<file path="src/rtl/uart_typedef_pkg.sv">
// Shared UART types and constants for the receive and transmit paths.
package uart_typedef_pkg;

   localparam int UART_OVERSAMPLE = 16;

   typedef enum logic [2:0] {
      IDLE,
      START,
      DATA,
      PARITY,
      STOP,
      WAIT_IDLE
   } uart_rx_state_t;

endpackage

</file>
<file path="src/rtl/uart_baud_gen.sv">
// Oversample tick generator: a reloadable down-counter that fires one tick every div clocks.
module uart_baud_gen #(
   parameter int DIV_W = 16
) (
   input  logic             clk,
   input  logic             rst,
   input  logic             load,
   input  logic             en,
   input  logic [DIV_W-1:0] div,
   output logic             tick
);

   logic [DIV_W-1:0] cnt_reg;
   logic [DIV_W-1:0] reload;

   // A divisor of 0 behaves like 1: tick every cycle.
   assign reload = (div == '0) ? '0 : div - DIV_W'(1);
   assign tick   = en & ~load & (cnt_reg == '0);

   always_ff @(posedge clk or posedge rst) begin
      if (rst) begin
         cnt_reg <= '0;
      end else if (load) begin
         cnt_reg <= reload;
      end else if (en) begin
         cnt_reg <= (cnt_reg == '0) ? reload : cnt_reg - DIV_W'(1);
      end
   end

endmodule

</file>
<file path="src/rtl/uart_rx.sv">
// UART receiver: synchronizes and oversamples rx_i, recovers start/data/parity/stop,
// and presents each word on a valid/ready handshake with error flags and overrun pulse.
module uart_rx
   import uart_typedef_pkg::*;
#(
   parameter int DATA_BITS  = 8,
   parameter int PARITY_EN  = 1,
   parameter int PARITY_ODD = 0,
   parameter int OVERSAMPLE = UART_OVERSAMPLE,
   parameter int DIV_W      = 16
) (
   input  logic                 clk,
   input  logic                 rst,
   input  logic [DIV_W-1:0]     cfg_div_i,
   input  logic                 rx_i,
   output logic                 rx_valid_o,
   input  logic                 rx_ready_i,
   output logic [DATA_BITS-1:0] rx_data_o,
   output logic                 rx_parity_err_o,
   output logic                 rx_frame_err_o,
   output logic                 rx_overrun_o,
   output logic                 rx_busy_o
);

   localparam int OS_W  = $clog2(OVERSAMPLE);
   localparam int BIT_W = $clog2(DATA_BITS);
   localparam logic [OS_W-1:0]  OS_MID   = OS_W'(OVERSAMPLE / 2 - 1);
   localparam logic [OS_W-1:0]  OS_LAST  = OS_W'(OVERSAMPLE - 1);
   localparam logic [BIT_W-1:0] BIT_LAST = BIT_W'(DATA_BITS - 1);

   uart_rx_state_t       state_reg, state_next;
   logic                 rx_meta_reg, rxs_reg, rxs_prev_reg;
   logic [DIV_W-1:0]     div_reg;
   logic [OS_W-1:0]      os_cnt_reg;
   logic [BIT_W-1:0]     bit_cnt_reg;
   logic [DATA_BITS-1:0] shift_data_reg;
   logic                 par_calc_reg;
   logic [DATA_BITS-1:0] data_reg;
   logic                 par_err_reg, frame_err_reg, valid_reg, overrun_reg;

   logic             baud_tick, baud_load, sample, start_edge, deliver, accept_new;
   logic [DIV_W-1:0] baud_div;

   assign start_edge = rxs_prev_reg & ~rxs_reg;
   assign baud_load  = (state_reg == IDLE);
   // While idle the counter tracks the live divisor so the first tick of a frame uses the captured value.
   assign baud_div   = baud_load ? cfg_div_i : div_reg;
   assign sample     = baud_tick && (os_cnt_reg == OS_MID);
   assign deliver    = (state_reg == STOP) && sample;
   assign accept_new = deliver && (!valid_reg || rx_ready_i);

   uart_baud_gen #(
      .DIV_W(DIV_W)
   ) u_baud_gen (
      .clk  (clk),
      .rst  (rst),
      .load (baud_load),
      .en   (~baud_load),
      .div  (baud_div),
      .tick (baud_tick)
   );

   always_ff @(posedge clk or posedge rst) begin
      if (rst) begin
         state_reg <= IDLE;
      end else begin
         state_reg <= state_next;
      end
   end

   always_comb begin
      state_next = state_reg;
      case (state_reg)
         IDLE:      if (start_edge) state_next = START;
         START:     if (sample) state_next = rxs_reg ? IDLE : DATA;
         DATA: begin
            if (sample && (bit_cnt_reg == BIT_LAST)) begin
               state_next = (PARITY_EN != 0) ? PARITY : STOP;
            end
         end
         PARITY:    if (sample) state_next = STOP;
         STOP:      if (sample) state_next = rxs_reg ? IDLE : WAIT_IDLE;
         WAIT_IDLE: if (rxs_reg) state_next = IDLE;
         default:   state_next = IDLE;
      endcase
   end

   always_ff @(posedge clk or posedge rst) begin
      if (rst) begin
         rx_meta_reg    <= 1'b1;
         rxs_reg        <= 1'b1;
         rxs_prev_reg   <= 1'b1;
         div_reg        <= '0;
         os_cnt_reg     <= '0;
         bit_cnt_reg    <= '0;
         shift_data_reg <= '0;
         par_calc_reg   <= 1'b0;
         data_reg       <= '0;
         par_err_reg    <= 1'b0;
         frame_err_reg  <= 1'b0;
         valid_reg      <= 1'b0;
         overrun_reg    <= 1'b0;
      end else begin
         rx_meta_reg  <= rx_i;
         rxs_reg      <= rx_meta_reg;
         rxs_prev_reg <= rxs_reg;
         overrun_reg  <= deliver && !accept_new;

         if (state_reg == IDLE) begin
            os_cnt_reg   <= '0;
            bit_cnt_reg  <= '0;
            par_calc_reg <= 1'b0;
            if (start_edge) div_reg <= cfg_div_i;
         end else if (baud_tick) begin
            os_cnt_reg <= (os_cnt_reg == OS_LAST) ? '0 : os_cnt_reg + OS_W'(1);
            if (sample) begin
               case (state_reg)
                  // Pin the phase so the next sample lands one full bit after mid-start.
                  START:  os_cnt_reg <= OS_W'(OVERSAMPLE / 2);
                  DATA: begin
                     shift_data_reg <= {rxs_reg, shift_data_reg[DATA_BITS-1:1]};
                     bit_cnt_reg    <= bit_cnt_reg + BIT_W'(1);
                  end
                  PARITY: par_calc_reg <= ((^shift_data_reg) ^ rxs_reg) != 1'(PARITY_ODD);
                  default: ;
               endcase
            end
         end

         if (accept_new) begin
            data_reg      <= shift_data_reg;
            par_err_reg   <= par_calc_reg;
            frame_err_reg <= ~rxs_reg;
            valid_reg     <= 1'b1;
         end else if (valid_reg && rx_ready_i) begin
            valid_reg <= 1'b0;
         end
      end
   end

   assign rx_valid_o      = valid_reg;
   assign rx_data_o       = data_reg;
   assign rx_parity_err_o = par_err_reg;
   assign rx_frame_err_o  = frame_err_reg;
   assign rx_overrun_o    = overrun_reg;
   assign rx_busy_o       = (state_reg != IDLE);

endmodule

</file>
<file path="config.mk">
export PLATFORM = ihp-sg13g2
export DESIGN_NAME = uart_rx
export DESIGN_NICKNAME = d
export VERILOG_FILES = /design/src/rtl/uart_typedef_pkg.sv /design/src/rtl/uart_baud_gen.sv /design/src/rtl/uart_rx.sv
export SDC_FILE = /design/constraint.sdc
export NUM_CORES = 1
export LEC_CHECK = 0
export BUFFER_PORTS_ARGS = -buffer_cell sg13g2_buf_2
export CAP_MARGIN = 20
export CORE_AREA = 20 20 126 129
export CTS_CLUSTER_DIAMETER = 200
export DETAILED_ROUTE_END_ITERATION = 16
export DIE_AREA = 0 0 146 149
export PLACE_DENSITY_LB_ADDON = 0.08
export SLEW_MARGIN = 40
export SYNTH_ARGS = -nofsm -noshare
export SYNTH_HDL_FRONTEND = slang
export SYNTH_SLANG_ARGS = --single-unit
</file>
<file path="constraint.sdc">
create_clock -name clk -period 5.66 [get_ports clk]
set_clock_uncertainty 0.05 [all_clocks]
set_input_delay 1.698 -clock clk [delete_from_list [all_inputs] [get_ports clk]]
set_output_delay 1.698 -clock clk [all_outputs]
set_load 0.01 [all_outputs]
</file>
Yosys cells after proc, flatten, opt, wreduce, memory -nomap -nowiden
Cells that the tools add are included.

word-level totals
  input port bits = 20
  output and inout bits = 13
  word-level logic and storage cells = 90
  register bits = 66

cells by class
  muxes and demuxes = 28
  eq/ne operators = 14
  bitwise gates (word level) = 5
  reductions and logical operators = 24
  $add $sub $neg = 4

operators by type and width
  kind                                                                   count
  16-bit two-way mux                                                     4
  3-bit two-way mux                                                      11
  16-bit logical NOT                                                     2
  16-bit by 1-bit subtractor with 16-bit output, second input constant   2
  4-bit two-way mux                                                      5
  3-bit case mux with 6 select lines                                     1
  2-bit != test, second input constant                                   5
  2-bit nonzero test                                                     5
  3-bit equality test, second input constant                             3
  8-bit parity                                                           1
  3-bit by 2-bit equality test with 1-bit output, second input constant  2
  1-bit logical AND                                                      6
  1-bit two-way mux                                                      6
  3-bit AND reduction                                                    2
  6-bit AND reduction                                                    1
  4-bit by 1-bit adder with 4-bit output, second input constant          1
  4-bit by 3-bit equality test with 1-bit output, second input constant  1
  4-bit equality test, second input constant                             1
  4-bit AND reduction                                                    1
  3-bit by 1-bit adder with 3-bit output, second input constant          1
  3-bit by 1-bit equality test with 1-bit output, second input constant  1
  3-bit logical NOT                                                      1
  3-bit nonzero test                                                     1
  1-bit AND                                                              2
  other kinds (7)                                                        9

Depth between registers and ports, before layout
Gate-level depths: netlist of the first run.

  depth after elaboration = 8
  gate-level depth with buffers = 8
  depth with buffers taken out = 7

Hierarchy
A second synthesis of the first run with hierarchy kept.

unflattened totals
  cell total of the unflattened synthesis = 341
  area total of the unflattened synthesis = 6362.7 sq um

by module, submodules not included
  module         cells each  sequential area each (sq um)  area an instance (sq um)  times used
  uart_rx        179         2449.4                        4120.4                    1
  uart_baud_gen  162         783.8                         2242.3                    1

Worst setup path before layout of the first run
OpenSTA, ideal clock, no wires.

  path type = input port to flip-flop
  from = input cfg_div_i[1]
  to = register u_baud_gen.cnt_reg[10]
  stages = 6
  arrival time = 2632 ps
  library setup time = 123 ps
  path slack = 2855 ps
  required time = 5487 ps
  buffers on the path = 0
  cell sequence = nor4_1 nand4_1 a21oi_2 inv_1 nand2_1 o21ai_1

on the way
  word-level cells in the longest chain between the ends = 5
  elaborated cells on any way between the ends = 6
  those cells by class = 1 x add/sub; 4 x mux; 1 x reduce/logical

RTL lines
  element                                                                                     line                 RTL
  from (decl)                                                                                 uart_rx.sv:14        input logic [DIV_W-1:0] cfg_div_i,
  16-bit two-way mux *                                                                        uart_rx.sv:47        assign baud_div = baud_load ? cfg_div_i : div_reg;
  16-bit by 1-bit subtractor with 16-bit output / 16-bit logical NOT (equally long branches)  uart_baud_gen.sv:17  assign reload = (div == '0) ? '0 : div - DIV_W'(1);
  16-bit two-way mux *                                                                        uart_baud_gen.sv:17
  16-bit two-way mux                                                                          uart_baud_gen.sv:26  cnt_reg <= (cnt_reg == '0) ? reload : cnt_reg - DIV_W'(1);
  16-bit two-way mux *                                                                        uart_baud_gen.sv:23  end else if (load) begin
  to (signal assigned)                                                                        uart_baud_gen.sv:24  cnt_reg <= reload;
  to (signal assigned)                                                                        uart_baud_gen.sv:26
  to (decl)                                                                                   uart_baud_gen.sv:13  logic [DIV_W-1:0] cnt_reg;

Every way passes the cells marked *; elsewhere a longest branch is shown, timed or not.
A chain may end at the register's enable or synchronous reset.

Worst setup path after layout of the first run
  from = input cfg_div_i[0]
  to = register u_baud_gen.cnt_reg[5]

Same word-level chain as after synthesis.

==> reports/metrics.sh, run 1 <==
PLACEDCELLCOUNT=401
TIMING_WORST_SETUP_PATH_TYPE='input port to flop'
AVGROUTEDWIREPERCELL_UM=23.9
FANOUT_VIOLATIONS=1
CRITPATHCAPTURETYPE='flop'
POST_SYNTH_INSTANCE_AREA_UM2=6500
VDD_IR_DROP_MAX_V=0.00189
WORST-PATH-MAX-FANOUT=7
TOTAL_LEAKAGE_POWER_uW=0.280
POST_SYNTHESIS_NET_COUNT=374
GR-TOTAL-OVERFLOW=0
GRT_START_MAX_NET_PINS=17
PWR_DENSITY_CELL_nW_PER_UM2=213
PATH_CELLS='buf_2 > nor4_1 > nand4_1 > a21oi_2 > inv_1 > nand2_1 > o21ai_1'
CRITICAL_PATH.MAX_STAGE_DELAY_NS=0.44
TRACK_USAGE_PCT=6.94
ANTENNA-DIODE-COUNT=0
GRT_SETUP_UNREPAIRED='false'
HOLD_START='rx_meta_reg'
POSTSYNTHCELLCOUNT=354
SYNTH.FF_LATCH_COUNT=66
REGTOREGSTARTPOINT='u_baud_gen.cnt_reg[0]'
SYNTH-SEQ-AREA-SHARE_PCT=49.7
R2R_CELLS=6
CELL_AT_THE_ROOT_OF_THE_CLOCK_TREE='sg13g2_buf_4'
SYNTH_WARNINGS=1
FAILED_CHECKS='fanout limit'
DETAIL_ROUTE.FIRST_PASS.ITERATIONS=4
CLK-INSERTION-DELAY-LATE_NS=0.34
TIMING_HOLD_VIOLATIONS_FINAL=0
PORT-BUFFER-COUNT=32
WORST-SLEW-PIN-TRANSITION_NS=0.494
FILLERINSTANCES=566
AREA_DELTA_SYNTH_FINAL_PCT=12.8
FINAL-MAX-SLEW-VIOLATION-COUNT=0
DIE_AREA_UM2=21800
HOLD_DEPTH=0
SETUP.WORST_PATH.START_CLASS='input port'
DIEHEIGHT_UM=149
PLACE.GP.CONGESTION=0.497
TOP_LIBRARY_CELLS_BY_USAGE_IN_THE_LAYOUT_FILL_AND_TAPS_ASIDE='66 x sg13g2_dfrbpq_1, 42 x sg13g2_mux2_1, 32 x sg13g2_o21ai_1, 32 x sg13g2_buf_2, 27 x sg13g2_nor2_1'
DRIVE_ABOVE_1_SHARE_PCT=14.1
FINAL_COMMON_CELL='sg13g2_dfrbpq_1'
WORST_HOLD_ENDPOINT='rxs_reg'
FIN_WORST_HOLD_SLACK_NS=0.146
HPWLAFTERDP_UM=7930
FLOORPLAN.IO_PINS=33
NUM_TAP_CELLS=0
DESIGN.FINAL.NETS=440
DRTITER0DRC=164
FINISH.UTILIZATION_PCT=65.6
SLOWEST_STAGE='sg13g2_nor4_1'
CRIT_REQUIRED_NS=5.83
CRIT_ARRIVAL_NS=3.03
CORE_AREA_UM2=11200
POST-CTS-SETUP-BUFFER-COUNT=0
R2R_SLACK_NS=3.71
POST_SYNTH.CELL_AREA_AVG_UM2=18.4
PERIOD_MINUS_SLACK_NS=2.86
GRT_PASS1_WL_UM=17000
FINAL-SETUP-VIOL-COUNT=0
CLOCK-SINKS=66
ANT_NETS=0
INITIAL_CORE_UTIL_PCT=58.2
COUNT_OF_HOLD_BUFFERS_INSERTED_BY_POST_CTS_REPAIR=0
DRV.MAX_CAP_VIOLATION_COUNT=0
HOLD_PATH_CLASS='flop to flop'
NUMCTSBUFFERS=17
CTS-HTREE-LEVELS=4
VIA_COUNT=2750
DIE_W_UM=146
VIAS_CELL=6.37
LAYOUT_WORST_PATH_CYCLE_SHARE_PCT=50.4
CTS_TREE='done'
MAXCLOCKFREQUENCY_MHz=350
NUMBER_OF_GLOBAL_ROUTE_VIAS_BEFORE_REPAIR=2860
CTS.REPORTEDPATHS.CLKPINSLEW_NS=0.03
FIN_TOTAL_PWR_uW=1560
DRC=0
FINALNONFILLERCELLS=432
ROWS=28
POSTCTSRESIZEDCELLS=0
STATUS='finished with violations'
TOTALWIRELENGTH_UM=10300
REGTOREGENDPOINT='shift_data_reg[6]'
CTSLONGESTPATHBUFFERS=2
FINALSETUPTNS_NS=0
SLEW-LIMIT-HEADROOM_PCT=80.3
GRT_ANTENNA_BEFORE_REPAIR=0
COUNT_OF_DIFFERENT_CELL_MASTERS_AFTER_SYNTHESIS=33
stage by stage:
step                worst slack [ns]  instance area, um2
floorplan                       2.55                6500
global placement                2.57                6860
detailed placement              2.51                6860
CTS                             2.87                7330
global route                    2.62                7330
finish                          2.80                7330
layout make-up:
type / count / area (um2) / share of cell area, %
inverters: 9 / 49.0 / 0.668
clock buffers: 17 / 392 / 5.35
repair buffers: 58 / 479 / 6.53
flip-flops and latches: 66 / 3230 / 44.1
clock inverters: 14 / 76.2 / 1.04
multi-input cells: 268 / 3100 / 42.3
report_power, final:
part / switching [uW] / total (uW) / internal (uW)
clock network: 137 / 358 / 220
logic: 167 / 328 / 162
registers: 78.0 / 872 / 794
worst max path at each step:
stage	start	endpoint	slack (ns)	depth (start not counted)
floorplan	rst	bit_cnt_reg[0]	2.55	1
global placement	cfg_div_i[0]	u_baud_gen.cnt_reg[10]	2.57	7
detailed placement	cfg_div_i[1]	u_baud_gen.cnt_reg[5]	2.51	7
CTS	cfg_div_i[1]	u_baud_gen.cnt_reg[5]	2.87	7
global route	cfg_div_i[0]	u_baud_gen.cnt_reg[5]	2.62	7
finish	cfg_div_i[0]	u_baud_gen.cnt_reg[5]	2.80	7
layer usage:
layer	track usage [%]	wire length [um]	vias to the layer above
Metal1	-	-	1460
Metal2	16.4	5000	1238
Metal3	11.9	5100	52
Metal4	0.0653	230	0
Metal5	0	0	-
Yosys cell counts:
cell	count	area [um2]
sg13g2_dfrbpq_1	66	3230
sg13g2_mux2_1	42	762
sg13g2_o21ai_1	32	290
sg13g2_nor2_1	27	196
sg13g2_nand2_1	25	181
sg13g2_xnor2_1	19	276
sg13g2_nand3_1	14	127
sg13g2_nor3_1	14	127
sg13g2_xor2_1	13	189
sg13g2_a21oi_1	11	99.8
sg13g2_nor2b_1	10	90.7
sg13g2_inv_1	9	49.0
sg13g2_nand2b_1	9	81.6
sg13g2_nor4_1	8	87.1
sg13g2_buf_1	7	50.8
sg13g2_nand4_1	7	76.2
sg13g2_nor4_2	5	109
sg13g2_or4_1	5	72.6
sg13g2_a22oi_1	4	43.4
sg13g2_a21o_1	3	38.1
sg13g2_and2_1	3	27.2
sg13g2_and4_1	3	43.5
sg13g2_buf_4	3	43.5
sg13g2_a221oi_1	2	29.0
sg13g2_nand3b_1	2	25.4
sg13g2_nor2_2	2	21.8
sg13g2_nor3_2	2	32.7
sg13g2_or3_1	2	25.4
sg13g2_a21oi_2	1	14.5
sg13g2_and3_2	1	12.7
sg13g2_buf_8	1	23.6
sg13g2_nand2b_2	1	14.5
sg13g2_or2_1	1	9.07
cell families (layout without fill, tap and decap cells):
logic type	Yosys count	in the layout	share of synthesized area (%)
and+or+nand+nor	141	141	20.9
DFF	66	66	49.7
AOI/OAI and AO/OA	53	53	7.92
muxes	42	42	11.7
xor gates and xnor gates	32	32	7.14
buffers and inverters	20	98	2.57
critical path: cells and delay by family:
family	cells	cell delay [ns]
compound gates	2	0.28
buf+inv	2	0.21
simple gates	3	0.84
(Power assumes the default switching activity.)
==> inputs of run 2 (changes only) <==
==> constraint.sdc (replaced) <==
create_clock -name clk -period 2.8 [get_ports clk]
set_clock_uncertainty 0.05 [all_clocks]
set_input_delay 0.84 -clock clk [delete_from_list [all_inputs] [get_ports clk]]
set_output_delay 0.84 -clock clk [all_outputs]
set_load 0.01 [all_outputs]
==> reports/metrics.sh, run 2 (synthesis results as in run 1) <==
WORST-PATH-MAX-FANOUT=7  # unchanged
AVGROUTEDWIREPERCELL_UM=25.1  # +5.1%
DRV.MAX_CAP_VIOLATION_COUNT=0  # unchanged
SLEW-LIMIT-HEADROOM_PCT=79.6  # -0.67 points
CRITICAL_PATH_DEPTH=3  # -4
FAILED_CHECKS='fanout limit'
SLOWEST_STAGE='sg13g2_nor3_2'
R2R_SLACK_NS=0.83  # -2.88 ns
DETAIL_ROUTE.FIRST_PASS.ITERATIONS=4  # unchanged
FINAL-MAX-SLEW-VIOLATION-COUNT=0  # unchanged
CRIT_REQUIRED_NS=1.91  # -3.92 ns
STATUS='finished with violations'
FLOORPLAN.IO_PINS=33  # unchanged
VDD_IR_DROP_MAX_V=0.00444  # +130%
NUMBER_OF_GLOBAL_ROUTE_VIAS_BEFORE_REPAIR=3017  # +5.5%
CORE_AREA_UM2=11200  # unchanged
FILLERINSTANCES=531  # -6.2%
CTS-HTREE-LEVELS=4  # unchanged
HOLD_PATH_CLASS='flop to flop'
FIN_WS_NS=0.701  # -2.10 ns
VIAS_CELL=6.39  # +0.44%
FINISH.UTILIZATION_PCT=65.7  # about the same
FANOUT_VIOLATIONS=1  # unchanged
R2R_CELLS=6  # unchanged
PLACE.GP.CONGESTION=0.497  # about the same
GR-TOTAL-OVERFLOW=0  # unchanged
GRT_SETUP_UNREPAIRED='false'
CTS_TREE='done'
MAXCLOCKFREQUENCY_MHz=477
CLK-INSERTION-DELAY-LATE_NS=0.34  # about the same
AREA_DELTA_SYNTH_FINAL_PCT=12.9  # about the same
CRITPATHCAPTURETYPE='primary output'
DIE_W_UM=146  # unchanged
POST-CTS-SETUP-BUFFER-COUNT=0  # unchanged
CTSLONGESTPATHBUFFERS=2  # unchanged
FINAL_COMMON_CELL='sg13g2_dfrbpq_1'
TIMING_HOLD_VIOLATIONS_FINAL=0  # unchanged
FINALSETUPTNS_NS=0  # unchanged
GRT_START_MAX_NET_PINS=17  # unchanged
NUM_TAP_CELLS=0  # unchanged
TIMING_WORST_SETUP_PATH_TYPE='flop to primary output'
PERIOD_MINUS_SLACK_NS=2.10
MULTI_INPUT_COMB_AREA_UM2=3100  # unchanged
INITIAL_CORE_UTIL_PCT=58.2  # unchanged
REGTOREGENDPOINT='shift_data_reg[2]'
FINAL-SETUP-VIOL-COUNT=0  # unchanged
DIE_AREA_UM2=21800  # unchanged
SETUP.WORST_PATH.END='rx_busy_o'
DRTITER0DRC=110  # -33%
DIEHEIGHT_UM=149  # unchanged
HPWLAFTERDP_UM=7990  # +0.70%
TRACK_USAGE_PCT=7.23  # +0.29 points
PATH_CELLS='nor3_2 > inv_1 > buf_2'
DRIVE_ABOVE_1_SHARE_PCT=14.4  # +0.23 points
ANTENNA-DIODE-COUNT=0  # unchanged
ROUTEDLENGTHMETAL2_UM=5590  # +12%
ANT_NETS=0  # unchanged
SEQ_AREA_UM2=3230  # unchanged
GRT_PASS1_WL_UM=17700  # +4.3%
PORT-BUFFER-COUNT=32  # unchanged
CELL_AT_THE_ROOT_OF_THE_CLOCK_TREE='sg13g2_buf_4'
WORST_PATH_DOMINANT_CELL_FAMILY='buffers and inverters'
CRITICAL_PATH.MAX_STAGE_DELAY_NS=0.25  # -0.19 ns
POSTCTSRESIZEDCELLS=0  # unchanged
GRT_ANTENNA_BEFORE_REPAIR=0  # unchanged
CRIT_ARRIVAL_NS=1.21  # -1.82 ns
NUMCTSBUFFERS=17  # unchanged
WORSTSETUPSTARTPOINT='state_reg[2]'
PLACED_AREA_UM2=6870  # +0.11%
CTS.REPORTEDPATHS.CLKPINSLEW_NS=0.03  # about the same
POST-PLACE-WS_NS=0.436  # -2.08 ns
TOP_LIBRARY_CELLS_BY_USAGE_IN_THE_LAYOUT_FILL_AND_TAPS_ASIDE='66 x sg13g2_dfrbpq_1, 42 x sg13g2_mux2_1, 32 x sg13g2_o21ai_1, 32 x sg13g2_buf_2, 27 x sg13g2_nor2_1'
WORST-SLEW-PIN-TRANSITION_NS=0.511  # +0.0168 ns
COUNT_OF_HOLD_BUFFERS_INSERTED_BY_POST_CTS_REPAIR=0  # unchanged
LAYOUT_WORST_PATH_CYCLE_SHARE_PCT=75.0
SETUP.WORST_PATH.START_CLASS='flop'
DRC=0  # unchanged
REGTOREGSTARTPOINT='u_baud_gen.cnt_reg[0]'
VIA_COUNT=2762  # +0.44%
TOTALWIRELENGTH_UM=10900  # +5.1%
ROUTED-WL-METAL4_UM=111  # -52%
DESIGN.FINAL.NETS=440  # unchanged
METAL3_LENGTH_UM=5150  # +1.0%
ROUTE.TOP_LAYER_USED='Metal4'
PWR_DENSITY_CELL_nW_PER_UM2=430  # +100%
CLOCK-SINKS=66  # unchanged
POST-ROUTE-CELL-AREA_UM2=7340  # about the same
ROWS=28  # unchanged
CP.BUFFERS_INVERTERS=2  # unchanged
TOTAL_LEAKAGE_POWER_uW=0.285  # +1.8%
## run 2: cell count changes in the layout (fill, tap and decap cells not counted)
cell,delta
sg13g2_buf_4,+1
sg13g2_buf_1,-1
## run 2: worst reg2reg max path, stage by stage (launching register included)
cell,delay (ns)
sg13g2_dfrbpq_1,0.22
sg13g2_nor4_2,0.22
sg13g2_nand3_1,0.30
sg13g2_nor4_2,0.35
sg13g2_and3_2,0.26
sg13g2_buf_1,0.24
sg13g2_mux2_1,0.22
## run 2: where the power goes
group	internal [uW]	switching [uW]
clock	445	280
sequential	1610	156
combinational	326	340
## run 2: worst min path at each step
stage | startpoint | to | cells past startpoint
2_1_floorplan | rx_meta_reg | rxs_reg | 0
3_3_place_gp | rx_meta_reg | rxs_reg | 0
3_5_place_dp | rx_meta_reg | rxs_reg | 0
4_1_cts | rx_meta_reg | rxs_reg | 0
5_1_grt | rx_meta_reg | rxs_reg | 0
6_report | rx_meta_reg | rxs_reg | 0
## run 2: metrics by stage
stage          cells  hold slack [ns]  total power, uW
2_1_floorplan    354            0.134             2260
4_1_cts          432            0.150             3160
3_3_place_gp     401            0.135             2410
6_report         432            0.146             3150
3_5_place_dp     401            0.141             2430
5_1_grt          432            0.153             3300
## run 2: layout make-up
type                            instances  share of cell area, %
Clock inverter                         14                   1.04
Timing Repair Buffer                   58                   6.63
Clock buffer                           17                   5.34
Multi-Input combinational cell        268                   42.3
Inverter                                9                  0.667
Sequential cell                        66                   44.1
## run 2: layer usage
metal / track usage, % / vias to the layer above
Metal5: 0 / -
Metal3: 12.0 / 23
Metal1: - / 1464
Metal2: 17.7 / 1275
Metal4: 0 / 0
==> inputs of run 3 (changes only) <==
--- a/config.mk
+++ b/config.mk
@@ -7,10 +7,10 @@
 export LEC_CHECK = 0
 export BUFFER_PORTS_ARGS = -buffer_cell sg13g2_buf_2
 export CAP_MARGIN = 20
-export CORE_AREA = 20 20 126 129
+export CORE_AREA = 20 20 131 134
 export CTS_CLUSTER_DIAMETER = 200
 export DETAILED_ROUTE_END_ITERATION = 16
-export DIE_AREA = 0 0 146 149
+export DIE_AREA = 0 0 151 154
 export PLACE_DENSITY_LB_ADDON = 0.08
 export SLEW_MARGIN = 40
 export SYNTH_ARGS = -nofsm -noshare
==> constraint.sdc (replaced) <==
create_clock -name clk -period 1.7 [get_ports clk]
set_clock_uncertainty 0.05 [all_clocks]
set_input_delay 0.51 -clock clk [delete_from_list [all_inputs] [get_ports clk]]
set_output_delay 0.51 -clock clk [all_outputs]
set_load 0.01 [all_outputs]
==> reports/metrics.sh, run 3 (synthesis results as in run 1) <==
STATUS='finished with violations'
FAILED_CHECKS='fanout limit'
FIN_TOTAL_PWR_uW=5270  # +67%
PLACEDCELLCOUNT=427  # +6.5%
HOLD_START='rx_meta_reg'
AVGROUTEDWIREPERCELL_UM=24.5  # -2.4%
FIN_WS_NS=0.114  # -0.587 ns
DRIVE_ABOVE_1_SHARE_PCT=16.7  # +2.4 points
CRIT_ARRIVAL_NS=1.75  # +0.54 ns
CRIT_REQUIRED_NS=1.87  # -0.04 ns
GRT_START_MAX_NET_PINS=17  # unchanged
PERIOD_MINUS_SLACK_NS=1.59
FINALSETUPTNS_NS=0  # unchanged
POWER.SEQUENTIAL.FRACTION_PCT=55.2  # -0.7 points
VIAS_CELL=6.01  # -6.0%
NUMCTSBUFFERS=17  # unchanged
CLKPWRFRAC_PCT=22.8  # -0.2 points
POWER_FRAC_COMB_PCT=22.0  # +0.9 points
CORE_AREA_UM2=12100  # +8.3%
PLACED_AREA_UM2=7130  # +3.8%
DIE_W_UM=151  # +3.4%
R2R_SLACK_NS=0.11  # -0.72 ns
CTS.REPORTEDPATHS.CLKPINSLEW_NS=0.03  # about the same
SLOWEST_STAGE='sg13g2_and3_2'
CLK-INSERTION-DELAY-LATE_NS=0.33  # about the same
CTSLONGESTPATHBUFFERS=2  # unchanged
FINAL_COMMON_CELL='sg13g2_dfrbpq_1'
TOTALWIRELENGTH_UM=11300  # +4.0%
HOLD_PATH_CLASS='flop to flop'
HPWLAFTERDP_UM=8700  # +8.9%
TIMING_HOLD_VIOLATIONS_FINAL=0  # unchanged
ANT_NETS=0  # unchanged
POWER.NET_SWITCHING_uW=1320  # +70%
PATH_CELLS='nor4_2 > nand3_1 > buf_1 > nor4_2 > and3_2 > buf_8 > mux2_1'
TOP_LIBRARY_CELLS_BY_USAGE_IN_THE_LAYOUT_FILL_AND_TAPS_ASIDE='66 x sg13g2_dfrbpq_1, 42 x sg13g2_mux2_1, 41 x sg13g2_buf_2'
MAXCLOCKFREQUENCY_MHz=630
CRIT_TOP_CELL='sg13g2_nor4_2'
POST-PLACE-WS_NS=0.000190  # -0.436 ns
SWITCHING_FRACTION_PCT=25.0  # +0.38 points
GR-TOTAL-OVERFLOW=0  # unchanged
FINAL-MAX-SLEW-VIOLATION-COUNT=0  # unchanged
CRITICAL_PATH.MAX_STAGE_DELAY_NS=0.27  # +0.02 ns
PLACE.GP.CONGESTION=0.491  # -1.4%
WORST_HOLD_ENDPOINT='rxs_reg'
FINALNONFILLERCELLS=460  # +6.5%
SLEW-LIMIT-HEADROOM_PCT=90.3  # +11 points
ANTENNA-DIODE-COUNT=0  # unchanged
INTERNAL_POWER_uW=3950  # +66%
NUMBER_OF_GLOBAL_ROUTE_VIAS_BEFORE_REPAIR=2928  # -2.9%
TRACK_USAGE_PCT=6.95  # -0.28 points
PWR_DENSITY_CELL_nW_PER_UM2=691  # +61%
FINAL-SETUP-VIOL-COUNT=0  # unchanged
SETUP.WORST_PATH.START_CLASS='flop'
GRT_ANTENNA_BEFORE_REPAIR=0  # unchanged
CLOCK-SINKS=66  # unchanged
INITIAL_CORE_UTIL_PCT=53.7  # -4.4 points
REGTOREGENDPOINT='shift_data_reg[4]'
HOLD_DEPTH=0  # unchanged
DRC=0  # unchanged
POST-ROUTE-CELL-AREA_UM2=7620  # +3.8%
DIE_AREA_UM2=23300  # +6.9%
LAYOUT_WORST_PATH_CYCLE_SHARE_PCT=93.3
FLOORPLAN.IO_PINS=33  # unchanged
CELL_AT_THE_ROOT_OF_THE_CLOCK_TREE='sg13g2_buf_4'
R2R_CELLS=7  # +1
DIEHEIGHT_UM=154  # +3.4%
VDD_IR_DROP_MAX_V=0.00815  # +83%
WORST-SLEW-PIN-TRANSITION_NS=0.243  # -0.267 ns
TIMING_WORST_SETUP_PATH_TYPE='flop to flop'
DRV.MAX_CAP_VIOLATION_COUNT=0  # unchanged
REGTOREGSTARTPOINT='u_baud_gen.cnt_reg[4]'
AREA_DELTA_SYNTH_FINAL_PCT=17.2
DETAIL_ROUTE.FIRST_PASS.ITERATIONS=4  # unchanged
NUM_TAP_CELLS=0  # unchanged
DESIGN.FINAL.NETS=468  # +6.4%
CTS_TREE='done'
PORT-BUFFER-COUNT=32  # unchanged
WORST-PATH-MAX-FANOUT=8  # +1
DRTITER0DRC=101  # -8.2%
ROWS=29  # +3.6%
CRITPATHCAPTURETYPE='flop'
TOTAL_LEAKAGE_POWER_uW=0.318  # +12%
FANOUT_VIOLATIONS=1  # unchanged
CTS-HTREE-LEVELS=4  # unchanged
GRT_PASS1_WL_UM=18100  # +1.7%
VIA_COUNT=2765  # +0.11%
==> run 3: cell types whose count changed in the layout (fill, tap and decap cells not counted), sizes merged <==
cell and change:
buf +28
==> run 3: cell type report <==
cell class / instances / area (um2)
fill: 647 / 4480
sequential: 66 / 3230
multi-input combinational: 268 / 3100
timing repair buffer: 86 / 762
clock buffer: 17 / 392
clock inverter: 14 / 76.2
inverter: 9 / 52.6
==> run 3: metal layers <==
metal	track usage, %	up-vias	routed length, um
Metal5	0	-	0
Metal4	0	0	105
Metal3	11.7	27	5260
Metal2	16.6	1226	5920
Metal1	-	1512	-
==> run 3: worst max path at each step <==
stage	slack [ns]	endpoint	start
floorplan	0.08	u_baud_gen.cnt_reg[10]	cfg_div_i[1]
global placement	0.03	u_baud_gen.cnt_reg[14]	cfg_div_i[4]
detailed placement	0.0002	u_baud_gen.cnt_reg[14]	cfg_div_i[4]
CTS	0.09	os_cnt_reg[2]	u_baud_gen.cnt_reg[4]
global route	-0.006	state_reg[1]	u_baud_gen.cnt_reg[1]
finish	0.11	shift_data_reg[4]	u_baud_gen.cnt_reg[4]
==> run 3: worst max-delay path: cells and delay by family, from the launching register on <==
family | cells | cell delay (ns)
buffers and inverters | 2 | 0.23
DFF | 1 | 0.21
muxes | 1 | 0.15
and+or+nand+nor | 4 | 0.82
==> run 3: through the flow <==
stage,hold slack [ns],util (%)
global placement,0.135,58.9
finish,0.144,63.0
detailed placement,0.136,58.9
global route,0.147,63.0
floorplan,0.134,-
CTS,0.145,62.9
==> run 3: power groups by stage <==
stage          sequential, uW  combinational (uW)  clock, uW
6_report                 2910                1160       1200
5_1_grt                  2950                1290       1280
4_1_cts                  2900                1160       1220
3_5_place_dp             2920                1140          0
3_3_place_gp             2910                1140          0
2_1_floorplan            2850                 864          0
==> run 3: timing repair <==
item	in CTS	in global routing
setup buffers	1	1
pin swaps	1	3
resized for setup	1	1
cloned	0	0
hold buffers	0	0
endpoints found under the setup margin	1	1
hold endpoints to repair	0	0
